--- src/rtl/data_array_pkg.sv ---
// Shared defaults and FSM encoding for the data-array port controller.
package data_array_pkg;

    localparam int unsigned DA_ADDR_W     = 9;
    localparam int unsigned DA_DATA_W     = 64;
    localparam int unsigned DA_MASK_W     = 8;
    localparam int unsigned DA_RESP_DEPTH = 3;

    typedef enum logic {
        ST_INIT = 1'b0,
        ST_RUN  = 1'b1
    } state_e;

endpackage

--- src/rtl/data_array_resp_fifo.sv ---
// Read-response FIFO: circular pointers plus occupancy count, synchronous active-low reset.
module data_array_resp_fifo
    import data_array_pkg::*;
#(
    parameter  int unsigned DEPTH = DA_RESP_DEPTH,
    parameter  int unsigned WIDTH = DA_DATA_W,
    localparam int unsigned CNT_W = $clog2(DEPTH + 1)
) (
    input  logic             clk,
    input  logic             rst_n,
    input  logic             push_i,
    input  logic [WIDTH-1:0] wdata_i,
    input  logic             pop_i,
    output logic [WIDTH-1:0] rdata_o,
    output logic             valid_o,
    output logic             full_o,
    output logic [CNT_W-1:0] count_o
);

    localparam int unsigned PTR_W = (DEPTH > 1) ? $clog2(DEPTH) : 1;

    logic [WIDTH-1:0] mem_q [DEPTH];
    logic [PTR_W-1:0] wr_q, wr_d, rd_q, rd_d;
    logic [CNT_W-1:0] cnt_q, cnt_d;
    logic             pop_ok;

    function automatic logic [PTR_W-1:0] ptr_next(input logic [PTR_W-1:0] p);
        return (p == PTR_W'(DEPTH - 1)) ? '0 : p + PTR_W'(1);
    endfunction

    assign pop_ok  = pop_i && (cnt_q != '0);
    assign valid_o = (cnt_q != '0);
    assign full_o  = (cnt_q == CNT_W'(DEPTH));
    assign count_o = cnt_q;
    assign rdata_o = mem_q[rd_q];

    // Pointer and occupancy next-state.
    always_comb begin
        wr_d  = wr_q;
        rd_d  = rd_q;
        cnt_d = cnt_q;
        if (push_i) wr_d = ptr_next(wr_q);
        if (pop_ok) rd_d = ptr_next(rd_q);
        case ({push_i, pop_ok})
            2'b10:   cnt_d = cnt_q + CNT_W'(1);
            2'b01:   cnt_d = cnt_q - CNT_W'(1);
            default: cnt_d = cnt_q;
        endcase
    end

    // Control state register.
    always_ff @(posedge clk) begin
        if (!rst_n) begin
            wr_q  <= '0;
            rd_q  <= '0;
            cnt_q <= '0;
        end else begin
            wr_q  <= wr_d;
            rd_q  <= rd_d;
            cnt_q <= cnt_d;
        end
    end

    // Storage; contents beyond count are don't-care so no reset.
    always_ff @(posedge clk) begin
        if (push_i) mem_q[wr_q] <= wdata_i;
    end

    a_no_push_full: assert property (@(posedge clk) disable iff (!rst_n) !(push_i && full_o));

endmodule

--- src/rtl/data_array_port_ctrl.sv ---
// Request-side controller for a single-port RW data-array SRAM: zero sweep, credit-gated accept, response FIFO.
module data_array_port_ctrl
    import data_array_pkg::*;
#(
    parameter int unsigned ADDR_W     = DA_ADDR_W,
    parameter int unsigned DATA_W     = DA_DATA_W,
    parameter int unsigned MASK_W     = DA_MASK_W,
    parameter int unsigned RESP_DEPTH = DA_RESP_DEPTH,
    parameter int unsigned INIT_ZERO  = 1
) (
    input  logic              clock,
    input  logic              reset_n,
    input  logic              req_valid,
    output logic              req_ready,
    input  logic              req_write,
    input  logic [ADDR_W-1:0] req_addr,
    input  logic [DATA_W-1:0] req_wdata,
    input  logic [MASK_W-1:0] req_wmask,
    output logic              resp_valid,
    input  logic              resp_ready,
    output logic [DATA_W-1:0] resp_rdata,
    output logic              init_done,
    output logic [ADDR_W-1:0] sram_addr,
    output logic              sram_en,
    output logic              sram_wmode,
    output logic [MASK_W-1:0] sram_wmask,
    output logic [DATA_W-1:0] sram_wdata,
    input  logic [DATA_W-1:0] sram_rdata
);

    localparam int unsigned CNT_W = $clog2(RESP_DEPTH + 1);
    localparam int unsigned CRD_W = CNT_W + 1;
    localparam state_e      RST_STATE = (INIT_ZERO != 0) ? ST_INIT : ST_RUN;

    state_e            state_q, state_d;
    logic [ADDR_W-1:0] ctr_q, ctr_d;
    logic              inflight_q, inflight_d;
    logic              init_done_q, init_done_d;
    logic [CNT_W-1:0]  fifo_count;
    logic [CRD_W-1:0]  credit_used;
    logic              fifo_full;
    logic              resp_pop;

    // Outstanding reads: queued responses plus the one in the SRAM pipeline.
    assign credit_used = CRD_W'(fifo_count) + CRD_W'(inflight_q);
    assign resp_pop    = resp_valid && resp_ready;
    assign init_done   = init_done_q;

    // Next-state and SRAM strobe mux; strobes are gated by reset_n so the macro is idle in reset.
    always_comb begin
        state_d     = state_q;
        ctr_d       = ctr_q;
        inflight_d  = 1'b0;
        init_done_d = init_done_q;
        req_ready   = 1'b0;
        sram_en     = 1'b0;
        sram_wmode  = req_write;
        sram_addr   = req_addr;
        sram_wdata  = req_wdata;
        sram_wmask  = req_wmask;
        case (state_q)
            ST_INIT: begin
                sram_en    = reset_n;
                sram_wmode = 1'b1;
                sram_addr  = ctr_q;
                sram_wdata = '0;
                sram_wmask = '1;
                ctr_d      = ctr_q + ADDR_W'(1);
                if (&ctr_q) begin
                    state_d     = ST_RUN;
                    init_done_d = 1'b1;
                end
            end
            ST_RUN: begin
                req_ready  = reset_n && (credit_used < CRD_W'(RESP_DEPTH));
                sram_en    = req_valid && req_ready;
                inflight_d = req_valid && req_ready && !req_write;
            end
            default: state_d = RST_STATE;
        endcase
    end

    // State, sweep counter, in-flight flag and init_done registers.
    always_ff @(posedge clock) begin
        if (!reset_n) begin
            state_q     <= RST_STATE;
            ctr_q       <= '0;
            inflight_q  <= 1'b0;
            init_done_q <= (INIT_ZERO == 0);
        end else begin
            state_q     <= state_d;
            ctr_q       <= ctr_d;
            inflight_q  <= inflight_d;
            init_done_q <= init_done_d;
        end
    end

    data_array_resp_fifo #(
        .DEPTH (RESP_DEPTH),
        .WIDTH (DATA_W)
    ) u_resp_fifo (
        .clk     (clock),
        .rst_n   (reset_n),
        .push_i  (inflight_q),
        .wdata_i (sram_rdata),
        .pop_i   (resp_pop),
        .rdata_o (resp_rdata),
        .valid_o (resp_valid),
        .full_o  (fifo_full),
        .count_o (fifo_count)
    );

    a_no_en_in_reset: assert property (@(posedge clock) !reset_n |-> !sram_en);

endmodule

--- config.mk ---
export PLATFORM = ihp-sg13g2
export DESIGN_NAME = data_array_port_ctrl
export DESIGN_NICKNAME = d
export VERILOG_FILES = /design/src/rtl/data_array_pkg.sv /design/src/rtl/data_array_resp_fifo.sv /design/src/rtl/data_array_port_ctrl.sv
export SDC_FILE = /design/constraint.sdc
export NUM_CORES = 1
export LEC_CHECK = 0
export BUFFER_PORTS_ARGS = -buffer_cell sg13g2_buf_2
export CAP_MARGIN = 10
export CORE_ASPECT_RATIO = 0.75
export CORE_MARGIN = 30
export CORE_UTILIZATION = 54
export DETAILED_ROUTE_END_ITERATION = 12
export PLACE_DENSITY = 0.94
export SYNTH_ARGS = -nofsm -noshare
export SYNTH_HDL_FRONTEND = slang
export SYNTH_SLANG_ARGS = --single-unit
--- constraint.sdc ---
create_clock -name clock -period 1.3 [get_ports clock]
set_clock_uncertainty 0.1 [all_clocks]
set_input_delay 0.13 -clock clock [delete_from_list [all_inputs] [get_ports clock]]
set_output_delay 0.13 -clock clock [all_outputs]
set_load 0.02 [all_outputs]
==> results of run 1 <==
stage by stage:
stage | util, % | worst slack (ps) | area [um2] | hold slack, ps | TNS (ps)
detailed placement | 67.7 | 18.6 | 23000 | 186 | 0
global route | 78.8 | -183 | 26700 | 33.0 | -6590
floorplan | - | 261 | 20100 | 139 | 0
global placement | 67.7 | 58.2 | 23000 | 182 | 0
CTS | 77.3 | -85.8 | 26200 | 19.9 | -1970
finish | 78.8 | -104 | 26700 | 45.2 | -1820
layout by cell type (no fill, tap or decap), drive strengths merged:
| master | instances |
|---|---|
| a21o | 1 |
| nor2b | 68 |
| dlygate4sd3 | 67 |
| a21oi | 75 |
| and2 | 66 |
| tiehi | 212 |
| nor2 | 8 |
| nand2 | 74 |
| nor3 | 5 |
| nand4 | 4 |
| nor4 | 2 |
| nand3 | 2 |
| mux2 | 199 |
| nand2b | 13 |
| o21ai | 74 |
| dfrbpq | 212 |
| or2 | 1 |
| and4 | 2 |
| buf | 448 |
| and3 | 2 |
| or3 | 3 |
| nand3b | 3 |
| xnor2 | 2 |
| inv | 11 |
| dlygate4sd2 | 1 |
worst max-delay path: stages, from the launching register on:
cell	delay [ps]
dfrbpq_2	190
buf_8	100
buf_16	90
buf_16	80
nor2b_2	80
a21oi_2	50
o21ai_1	140
buf_2	150
cell usage after synthesis:
cell type and count:
nand2_1 73, buf_2 26, or3_1 2, nor3_1 5, nand3b_1 3, nor2b_2 2, nand2_2 1, nor2b_1 66
a21oi_1 75, mux2_1 198, buf_4 7, o21ai_1 74, nand4_1 4, a21o_1 1, and4_1 2, nor4_1 1
nand3_1 2, nor4_2 1, nor2_1 8, or2_1 1, buf_8 6, dfrbpq_1 212, buf_16 7, mux2_2 1
xnor2_1 2, tiehi 1, buf_1 18, inv_1 10, or3_2 1, and2_1 66, nand2b_1 13, and3_1 2
power groups by stage:
stage	logic, uW	clock network, uW	registers (uW)
detailed placement	607	0	9190
global route	872	5540	9160
global placement	587	0	9170
floorplan	326	0	9140
CTS	753	5270	9130
finish	814	5290	9140
state kept, by name (all words and copies together), names as in the netlist, named ones only:
signal and flops:
u_resp_fifo.wr_q 2, u_resp_fifo.count_o 2, init_done 1, state_q 1, u_resp_fifo.mem_q 192, ctr_q 9
inflight_q 1, u_resp_fifo.rd_q 2
path summary, 6_finish.rpt:
path	from	endpoint	slack, ps	depth (start not counted)
max	flip-flop	resp_rdata[36]	-100	7
min	reset_n	ctr_q[6]	50	3
max reg2reg	u_resp_fifo.wr_q[0]	u_resp_fifo.mem_q[2][0]	80	4
min reg2reg	init_done	init_done	190	2
per-layer routing:
layer	part of all wire, %	vias up	global-route usage (%)
Metal1	-	4336	-
Metal4	4.4	2	0.351
Metal5	0.092	-	0
Metal2	51	4232	25.4
Metal3	45	322	16.9
layout make-up:
class                           count  area [um2]  share of cell area, %
Clock inverter                      1        10.9                 0.0407
Tie cell                          212        1540                   5.76
Timing Repair Buffer              483        5820                   21.8
Multi-Input combinational cell    604        7530                   28.2
Inverter                           10        54.4                  0.204
Sequential cell                   212       10400                   38.9
Clock buffer                       33        1390                   5.19
logic make-up after synthesis:
kind of cell              share of synthesized area [%]
muxes                                              19.4
AOI/OAI and AO/OA                                  7.34
and+or+nand+nor                                    11.9
DFF                                                55.8
xor gates and xnor gates                          0.156
buffers and inverters                              5.28
other                                            0.0390
timing repair:
action | in CTS | in global routing
hold buffers | 68 | 0
pin swaps | 21 | 42
cloned | 0 | 0
endpoints found under the setup margin | 111 | 135
gates resized for setup | 113 | 80
setup buffers | 5 | 6
hold endpoints to repair | 195 | 0
==> results.md, run 1 <==
* Diode count at 0
* Worst Setup End Kind: output port
* Number of DRC markers after the initial detailed-route iteration at 476
* Overall global routing resource usage at 10.4%
* Total Routed Length at 52,300 um
* Flop pwr share at 60.0%
* Die ar. at 60,500 um2
* # clock sinks at 212
* Summed instance area of the synthesized netlist at 18,600 um2
* Class of the tightest hold or removal check: in -> reg
* First-pass GRT wire length at 72,200 um
* Post-DP HPWL at 35,800 um
* Vias per Instance at 5.72
* Area share of the leading cell type in the synthesized netlist at 55.8%
* Layout Area Growth over Synthesis at 43.7%
* Cells after DPL at 1,443
* Amount of wire on Metal3 after detailed routing at 23,500 um
* Number of rows created at floorplan at 42
* Worst-Skew Late Latency at 300 ps
* Pwr/cell area at 570 nW/um2
* Yosys top cell by area: dfrbpq_1
* Pin count of the biggest net entering global routing at 9
* Crit Path Class: reg -> out
* Antenna violations before repair at 0
* Clock network fraction of total power at 34.7%
* Power dissipated by switching net loads at 2380 uW
* Setup Viol. Count Final at 39
* Root buffer cell: buf_8
* Width of the die at 274 um
* P_int at 12,900 uW
* Remaining design rule violation count at 0
* Worst-path maximum fanout at 8
* Max-fanout violation count at 0
* Failing checks: negative setup slack
* Clock transition at path regs at 30 ps
* Final setup slack of the worst path at -104 ps
* Combinational fraction of design power at 5.3%
* Mean area per synthesized cell at 20.9 um2
* Number of endpoints with negative hold slack in the final report at 0
* Detailed-route via count at 8,892
* Run status: complete, but fails checks
* Number of max-cap violations at 0
* DR WL Metal4 at 2280 um
* Rel. slew slack at 88.6%
* Setup repair after global routing missed its margin: yes
* Critical path startpoint category: flip-flop
* WP data required at 1070 ps
* TritonCTS clock tree: built
* Depth of the CTS H-tree at 2
* Die outline height at 221 um
* Leakage power figure at 0.744 uW
* # Taps at 0
* Proportion of layout cells with a drive suffix above 1 at 32.3%
* Number of top-level pins at 300
* Achievable frequency at 712 MHz
* Max clock buf depth at 3
* Count of synthesis-stage warnings from yosys at 1
* Routed Metal2 length at 26,500 um
* Post-route total power at 15,200 uW
* Non-filler instance count after layout at 1,555
* Total CTS buffers at 32
* WL/cell at 33.7 um
* Port-buffer cells at 299
* Overall overflow remaining after global route at 0
* Initial standard-cell utilization of the core at 54.9%
* Min Clock Period, post-route at 1400 ps
* Sequential fraction of the synthesis area at 55.8%
* Transition at the pin with the smallest max-transition slack at 286 ps
* Worst voltage drop across the vdd grid at 8.94 mV
* Max-slew violation count at 0
* Largest cells by area after synthesis: dfrbpq_1 (56%), mux2_1 (19%), a21oi_1 (3.7%)
* Switching part of the total at 15.6%
* Area inside the core boundary at 33,900 um2
* Final nets at 1,705
* DR pass1 iterations at 4
* Count of different cell masters after synthesis at 32
* Number of routed nets with antenna violations at 0
* Post-synthesis instance total at 891
* Post-route fraction of the period consumed by the critical path at 108%
* Vias in the first global route at 9,144
* Layout fillers at 1,115
* Yosys reg bits at 212
* Final weighted congestion in routability-driven placement at 0.679
* CP arrival at 1170 ps
No activity file was read; power rests on OpenSTA's default activity.
==> inputs of run 2 (changes only) <==
--- a/config.mk
+++ b/config.mk
@@ -5,6 +5,7 @@
 export SDC_FILE = /design/constraint.sdc
 export NUM_CORES = 1
 export LEC_CHECK = 0
+export ABC_AREA = 1
 export BUFFER_PORTS_ARGS = -buffer_cell sg13g2_buf_2
 export CAP_MARGIN = 10
 export CORE_ASPECT_RATIO = 0.75
==> run 2 against run 1 <==
Net effect: the flow still finishes with violations (negative setup slack); non-clock buffer count rose by 48; critical path depth down 2; via count grew 27%; final cell count is 25% higher; critical path type unchanged; critical endpoint is now resp_rdata[44].
==> results.md, run 2 <==
* Largest cells by area after synthesis: dfrbpq_1 (56%), nand2_1 (13%), o21ai_1 (9.7%)
* Most used standard cell by instance count after synthesis: nand2_1
* Flip-flop and latch area at 10,400 um2 (about the same)
* Flip-flop count of the largest register after layout at 192 (unchanged)
* Post-route fraction of the period consumed by the critical path at 108% (about the same)
* Cell family with most CP delay: buffers and inverters
* Top_reg_cell synth: dfrbpq_1
* Diode count at 0 (unchanged)
* Cells after DPL at 1,819 (+26%)
* Overall global routing resource usage at 11.5% (+1.1 points)
* Max clock buf depth at 3 (unchanged)
* Port-buffer cells at 299 (unchanged)
* Pin count of the biggest net entering global routing at 9 (unchanged)
* Flop pwr share at 57.3% (-2.7 points)
* Non-filler instance count after layout at 1,938 (+25%)
* Layout Area Growth over Synthesis at 47.5%
* Setup Viol. Count Final at 27 (-31%)
* Clock transition at path regs at 30 ps (about the same)
* Switching part of the total at 17.2% (+1.6 points)
* Final nets at 2,088 (+22%)
* Total CTS buffers at 32 (unchanged)
* Antenna violations before repair at 0 (unchanged)
* Transition at the pin with the smallest max-transition slack at 195 ps (-90.7 ps)
* Worst voltage drop across the vdd grid at 21.0 mV (+140%)
* Combined area of the multi-input logic cells at 6600 um2 (-12%)
* Combinational fraction of design power at 5.8% (+0.5 points)
* Commonest non-fill, non-tap cells in the layout: buf_2 (319), nand2_1 (311), tiehi (212), dfrbpq_1 (206), inv_1 (205)
* Post-DP HPWL at 38,600 um (+7.8%)
* Number of endpoints with negative hold slack in the final report at 0 (unchanged)
* Rel. slew slack at 92.2% (+3.6 points)
* Die outline height at 220 um (-0.13%)
* Class of the tightest hold or removal check: in -> reg
* Pwr/cell area at 531 nW/um2 (-6.9%)
* Sequential fraction of the synthesis area at 56.0% (+0.20 points)
* Worst Setup End Kind: output port
* Power dissipated by switching net loads at 2490 uW (+4.8%)
* Setup TNS Final at -738 ps (+1080 ps)
* Root buffer cell: buf_8
* Area inside the core boundary at 33,900 um2 (unchanged)
* Final-layout worst hold slack at 86.0 ps (+40.8 ps)
* Initial standard-cell utilization of the core at 54.7% (-0.19 points)
* Cell types with the highest counts after synthesis: nand2_1 (344), dfrbpq_1 (212), inv_1 (207)
* Die ar. at 60,400 um2 (-0.27%)
* First-pass GRT wire length at 80,500 um (+12%)
* Number of top-level pins at 300 (unchanged)
* Critical path startpoint category: flip-flop
* Max-slew violation count at 0 (unchanged)
* Max-fanout violation count at 0 (unchanged)
* Final setup slack of the worst path at -104 ps (-0.528 ps)
* Reg-to-reg setup timing slack at -20 ps (-100 ps)
* TritonCTS clock tree: built
* Biggest register: u_resp_fifo.mem_q
* # clock sinks at 212 (unchanged)
* Post-synthesis instance total at 1,245 (+40%)
* Width of the die at 274 um (-0.14%)
* Count of synthesis-stage warnings from yosys at 1 (unchanged)
* Total Routed Length at 60,000 um (+15%)
* Failing checks: negative setup slack
* Achievable frequency at 712 MHz (about the same)
* # Taps at 0 (unchanged)
* Summed instance area of the synthesized netlist at 18,500 um2 (-0.35%)
* Overall overflow remaining after global route at 0 (unchanged)
* Crit Path Class: reg -> out
* Min Clock Period, post-route at 1400 ps (+0.528 ps)
* Setup repair after global routing missed its margin: yes
* Most frequent standard cell in the layout excluding fill and tap cells: buf_2
* WP data required at 1070 ps (about the same)
* Count of different cell masters after synthesis at 24 (-25%)
* Detailed-route via count at 11,330 (+27%)
* Critical path cell sequence: buf_8 -> buf_8 -> a21oi_1 -> a22oi_1 -> buf_2
* Leakage power figure at 0.710 uW (-4.5%)
* Number of rows created at floorplan at 42 (unchanged)
* Layout fillers at 1,172 (+5.1%)
* Vias per Instance at 5.85 (+2.2%)
* Biggest regs: u_resp_fifo.mem_q (192), ctr_q (9)
* Yosys reg bits at 212 (unchanged)
* Fin util at 80.6% (+1.8 points)
* Yosys top cell by area: dfrbpq_1
* Proportion of layout cells with a drive suffix above 1 at 27.0% (-5.4 points)
* Count of buffer and inverter cells on the critical path at 3 (-1)
* Clock network fraction of total power at 36.9% (+2.2 points)
* P_int at 12,000 uW (-6.5%)
* Worst-path maximum fanout at 8 (unchanged)
* Remaining design rule violation count at 0 (unchanged)
* Mean area per synthesized cell at 14.9 um2 (-29%)
* CP arrival at 1170 ps (about the same)
* Worst-Skew Late Latency at 300 ps (about the same)
* Delay of the slowest cell on the worst path at 270 ps (+80 ps)
* Depth of the CTS H-tree at 2 (unchanged)
* Crit path top cell by count: buf_8
* Worst-path cell with the longest stage delay: dfrbpq_2
* Final weighted congestion in routability-driven placement at 0.660 (-2.7%)
* Post-route total power at 14,500 uW (-4.8%)
* Run status: complete, but fails checks
* Number of max-cap violations at 0 (unchanged)
* Vias in the first global route at 10,712 (+17%)
* DR pass1 iterations at 5 (+1)
* Number of DRC markers after the initial detailed-route iteration at 1,026 (+120%)
* WL/cell at 31.0 um (-8.0%)
* Number of routed nets with antenna violations at 0 (unchanged)
* Area share of the leading cell type in the synthesized netlist at 56.0% (+0.20 points)
==> run 2: cell count changes after synthesis, moves of 5 or more <==
cell / change
buf_8: -6
o21ai_1: +124
a22oi_1: +64
and2_1: -66
inv_1: +197
nor2_2: +5
nand2_1: +271
buf_1: +15
nor2_1: +9
mux2_1: -195
buf_2: +17
buf_16: -6
nor2b_1: -65
==> run 2: layout make-up <==
class / count / share of cell area (%)
Multi-Input combinational cell: 739 / 24.1
Inverter: 210 / 4.29
Clock buffer: 33 / 5.08
Tie cell: 212 / 5.63
Timing Repair Buffer: 531 / 22.8
Clock inverter: 1 / 0.0398
Sequential cell: 212 / 38.0
==> run 2: through the flow <==
stage                     setup slack, ps  cell area (um2)
after floorplan                       314            20100
after global placement                161            23400
after detailed placement             83.0            23400
after CTS                           -48.5            26400
after global routing                 -190            27300
final                                -104            27300
==> run 2: power by group through the flow <==
| stage | Clock, uW | Combinational [uW] | Sequential (uW) |
|---|---|---|---|
| after floorplan | 0 | 324 | 8340 |
| after global placement | 0 | 611 | 8350 |
| after detailed placement | 0 | 633 | 8360 |
| after CTS | 5290 | 764 | 8300 |
| after global routing | 5580 | 910 | 8320 |
| final | 5360 | 847 | 8320 |
==> run 2: timing repair <==
action	4_1_cts	5_1_grt
pin swaps	16	53
gates resized for setup	85	132
hold buffers	67	0
setup buffers	2	17
setup endpoints to repair	139	122
endpoints found under the hold margin	197	0
==> run 2: routing by layer <==
metal   wire length (um)  track usage (%)  share of wire, %
Metal5                40                0             0.067
Metal4              5330            0.941               8.9
Metal3             24600             17.2                41
Metal2             30000             29.4                50
==> run 2: worst paths after layout <==
| path | start | to | cells after the start |
|---|---|---|---|
| setup reg to reg | u_resp_fifo.wr_q[0] | u_resp_fifo.mem_q[2][31] | 7 |
| hold / removal | resp_ready | u_resp_fifo.count_o[1] | 5 |
| setup / recovery | flip-flop | resp_rdata[44] | 5 |
| hold reg to reg | u_resp_fifo.mem_q[2][59] | u_resp_fifo.mem_q[2][59] | 2 |
==> run 2: cells by family (layout without fill, tap and decap cells) <==
family,after synthesis,in the layout,synth area share [%]
AO/OA/AOI/OAI,337,337,17.1
flip-flops,212,212,56.0
multiplexers,3,3,0.294
AND/OR/NAND/NOR,399,399,16.1
buffers and inverters,293,775,10.4
other,1,212,0.0392
==> run 2: worst min-delay path: cells and delay by family <==
kind,cells,cell delay (ps)
buffers and inverters,1,60
and+or+nand+nor,4,260
==> inputs of run 3 (changes only) <==
--- a/config.mk
+++ b/config.mk
@@ -12,6 +12,7 @@
 export CORE_MARGIN = 30
 export CORE_UTILIZATION = 54
 export DETAILED_ROUTE_END_ITERATION = 12
+export HOLD_SLACK_MARGIN = 0.1
 export PLACE_DENSITY = 0.94
 export SYNTH_ARGS = -nofsm -noshare
 export SYNTH_HDL_FRONTEND = slang
==> run 3 against run 2 <==
Net effect: the run still ends with negative setup slack unresolved; critical path type unchanged; utilization rose by 0.075 points; sequential share of layout area about the same; design area about the same.
==> results.md, run 3 (synthesized netlist as in run 2, its figures left out) <==
* Leakage power figure at 0.709 uW (-0.18%)
* Area inside the core boundary at 33,900 um2 (unchanged)
* Amount of wire on Metal3 after detailed routing at 24,400 um (-0.89%)
* Total non-filler cell area in the finished layout at 27,400 um2 (about the same)
* Sink of the worst hold path: u_resp_fifo.count_o[0]
* Flip-flop count of the largest register after layout at 192 (unchanged)
* Transition at the pin with the smallest max-transition slack at 212 ps (+16.5 ps)
* Pwr/cell area at 531 nW/um2 (about the same)
* Layout fillers at 1,169 (-0.26%)
* Layout Area Growth over Synthesis at 47.7% (about the same)
* CP arrival at 1190 ps (+20 ps)
* TritonCTS clock tree: built
* Number of max-cap violations at 0 (unchanged)
* Proportion of layout cells with a drive suffix above 1 at 27.0% (about the same)
* Worst-path cell with the longest stage delay: dfrbpq_2
* Worst R2R Path Depth at 7 (unchanged)
* Critical path startpoint category: flip-flop
* Initial standard-cell utilization of the core at 54.7% (unchanged)
* Final weighted congestion in routability-driven placement at 0.660 (unchanged)
* Max-fanout violation count at 0 (unchanged)
* # clock sinks at 212 (unchanged)
* Clock transition at path regs at 30 ps (about the same)
* First-pass GRT wire length at 80,600 um (about the same)
* Rel. slew slack at 91.5% (-0.66 points)
* Reg-to-reg setup timing slack at -20 ps (about the same)
* Max-slew violation count at 0 (unchanged)
* Min Clock Period, post-route at 1420 ps (+18.6 ps)
* # Taps at 0 (unchanged)
* Class of the tightest hold or removal check: in -> reg
* Achievable frequency at 703 MHz (-1.3%)
* Reg-to-Reg End: u_resp_fifo.mem_q[2][31]
* Vias per Instance at 5.90 (+0.86%)
* Number of top-level pins at 300 (unchanged)
* Worst Setup End Kind: output port
* Max clock buf depth at 3 (unchanged)
* Crit Path Class: reg -> out
* Remaining design rule violation count at 0 (unchanged)
* Startpoint of the lowest-slack register-to-register path: u_resp_fifo.wr_q[0]
* Number of routed nets with antenna violations at 0 (unchanged)
* Number of endpoints with negative hold slack in the final report at 0 (unchanged)
* Critical path cell sequence: buf_8 -> buf_8 -> a21oi_1 -> a22oi_1 -> buf_2
* Setup repair after global routing missed its margin: yes
* Antenna violations before repair at 0 (unchanged)
* Die outline height at 220 um (unchanged)
* Cell area after placement at 23,400 um2 (unchanged)
* Diode count at 0 (unchanged)
* Startpoint of the tightest hold check path: reset_n
* Die ar. at 60,400 um2 (unchanged)
* Port-buffer cells at 299 (unchanged)
* Overall overflow remaining after global route at 0 (unchanged)
* Pin count of the biggest net entering global routing at 9 (unchanged)
* Hold path cells at 4 (-1)
* Run status: complete, but fails checks
* Number of rows created at floorplan at 42 (unchanged)
* Overall global routing resource usage at 11.5% (about the same)
* Crit path top cell by count: buf_8
* Failing checks: negative setup slack
* Biggest regs: u_resp_fifo.mem_q (192), ctr_q (9)
* Final nets at 2,089 (+0.048%)
* Width of the die at 274 um (unchanged)
* DR WL Metal4 at 5450 um (+2.3%)
* Total Routed Length at 59,600 um (-0.64%)
* Depth of the CTS H-tree at 2 (unchanged)
* Worst-Skew Late Latency at 300 ps (about the same)
* Setup Viol. Count Final at 27 (unchanged)
* WP data required at 1070 ps (about the same)
* Worst voltage drop across the vdd grid at 21.0 mV (about the same)
* Most frequent standard cell in the layout excluding fill and tap cells: buf_2
* Final setup slack of the worst path at -123 ps (-18.6 ps)
* Final-layout worst hold slack at 133 ps (+46.9 ps)
* Number of DRC markers after the initial detailed-route iteration at 1,042 (+1.6%)
* Post-route fraction of the period consumed by the critical path at 109% (+1.4 points)
* Root buffer cell: buf_8
* Total CTS buffers at 32 (unchanged)
* Post-route total power at 14,500 uW (about the same)
* Worst-path maximum fanout at 8 (unchanged)
* Vias in the first global route at 10,721 (+0.084%)
* Delay of the slowest cell on the worst path at 270 ps (about the same)
* WL/cell at 30.7 um (-0.69%)
* Commonest non-fill, non-tap cells in the layout: buf_2 (319), nand2_1 (311), tiehi (212), dfrbpq_1 (206), inv_1 (205)
* Routed Metal2 length at 29,600 um (-1.3%)
* Biggest register: u_resp_fifo.mem_q
* Post-DP HPWL at 38,600 um (unchanged)
* Detailed-route via count at 11,433 (+0.91%)
* DR pass1 iterations at 7 (+2)
[run 3: changes by cell type in the layout (fill, tap and decap cells not counted), sizes merged]
cell	before	now
buf	497	496
dlygate4sd3	66	68
[run 3: worst max-delay path: cells and delay by family (launching register included)]
kind | cells | cell delay, ps
buf+inv | 3 | 380
compound gates | 2 | 240
flops | 1 | 270
[run 3: power by group]
| group | internal (uW) | switching [uW] |
|---|---|---|
| sequential | 8240 | 75.3 |
| clock | 3400 | 1960 |
| combinational | 385 | 464 |
| total | 12000 | 2500 |
[run 3: how the worst max path moves through the flow]
stage	from	end	slack, ps	cells after the start
final	flip-flop	resp_rdata[44]	-120	5
after global routing	flip-flop	resp_rdata[44]	-190	5
after CTS	flip-flop	resp_rdata[11]	-50	5
after detailed placement	inflight_q	u_resp_fifo.mem_q[0][19]	80	7
after global placement	state_q	sram_wdata[11]	160	5
after floorplan	state_q	sram_addr[5]	310	4
[run 3: what timing repair did]
item,4_1_cts,5_1_grt
pin swaps,16,53
resized for setup,85,132
setup buffers,2,16
hold buffers,69,0
endpoints found under the hold margin,206,0
endpoints found under the setup margin,139,123
[run 3: cell type report]
class | count | area [um2] | share of cell area [%]
Timing Repair Buffer | 532 | 6270 | 22.9
Inverter | 210 | 1170 | 4.29
Clock buffer | 33 | 1390 | 5.07
Tie cell | 212 | 1540 | 5.62
Sequential cell | 212 | 10400 | 38.0
Multi-Input combinational cell | 739 | 6600 | 24.1
Clock inverter | 1 | 10.9 | 0.0398
[run 3: per-stage QoR]
step | setup slack, ps | TNS, ps | std cells | util, %
detailed placement | 83.0 | 0 | 1819 | 68.9
CTS | -48.5 | -762 | 1924 | 77.9
global placement | 161 | 0 | 1819 | 68.9
floorplan | 314 | 0 | 1456 | -
finish | -123 | -718 | 1939 | 80.7
global route | -190 | -4870 | 1939 | 80.7
[run 3: metal layers]
layer | track usage (%) | part of all wire [%]
Metal5 | 0 | 0.26
Metal4 | 0.941 | 9.1
Metal3 | 17.2 | 41
Metal2 | 29.4 | 50
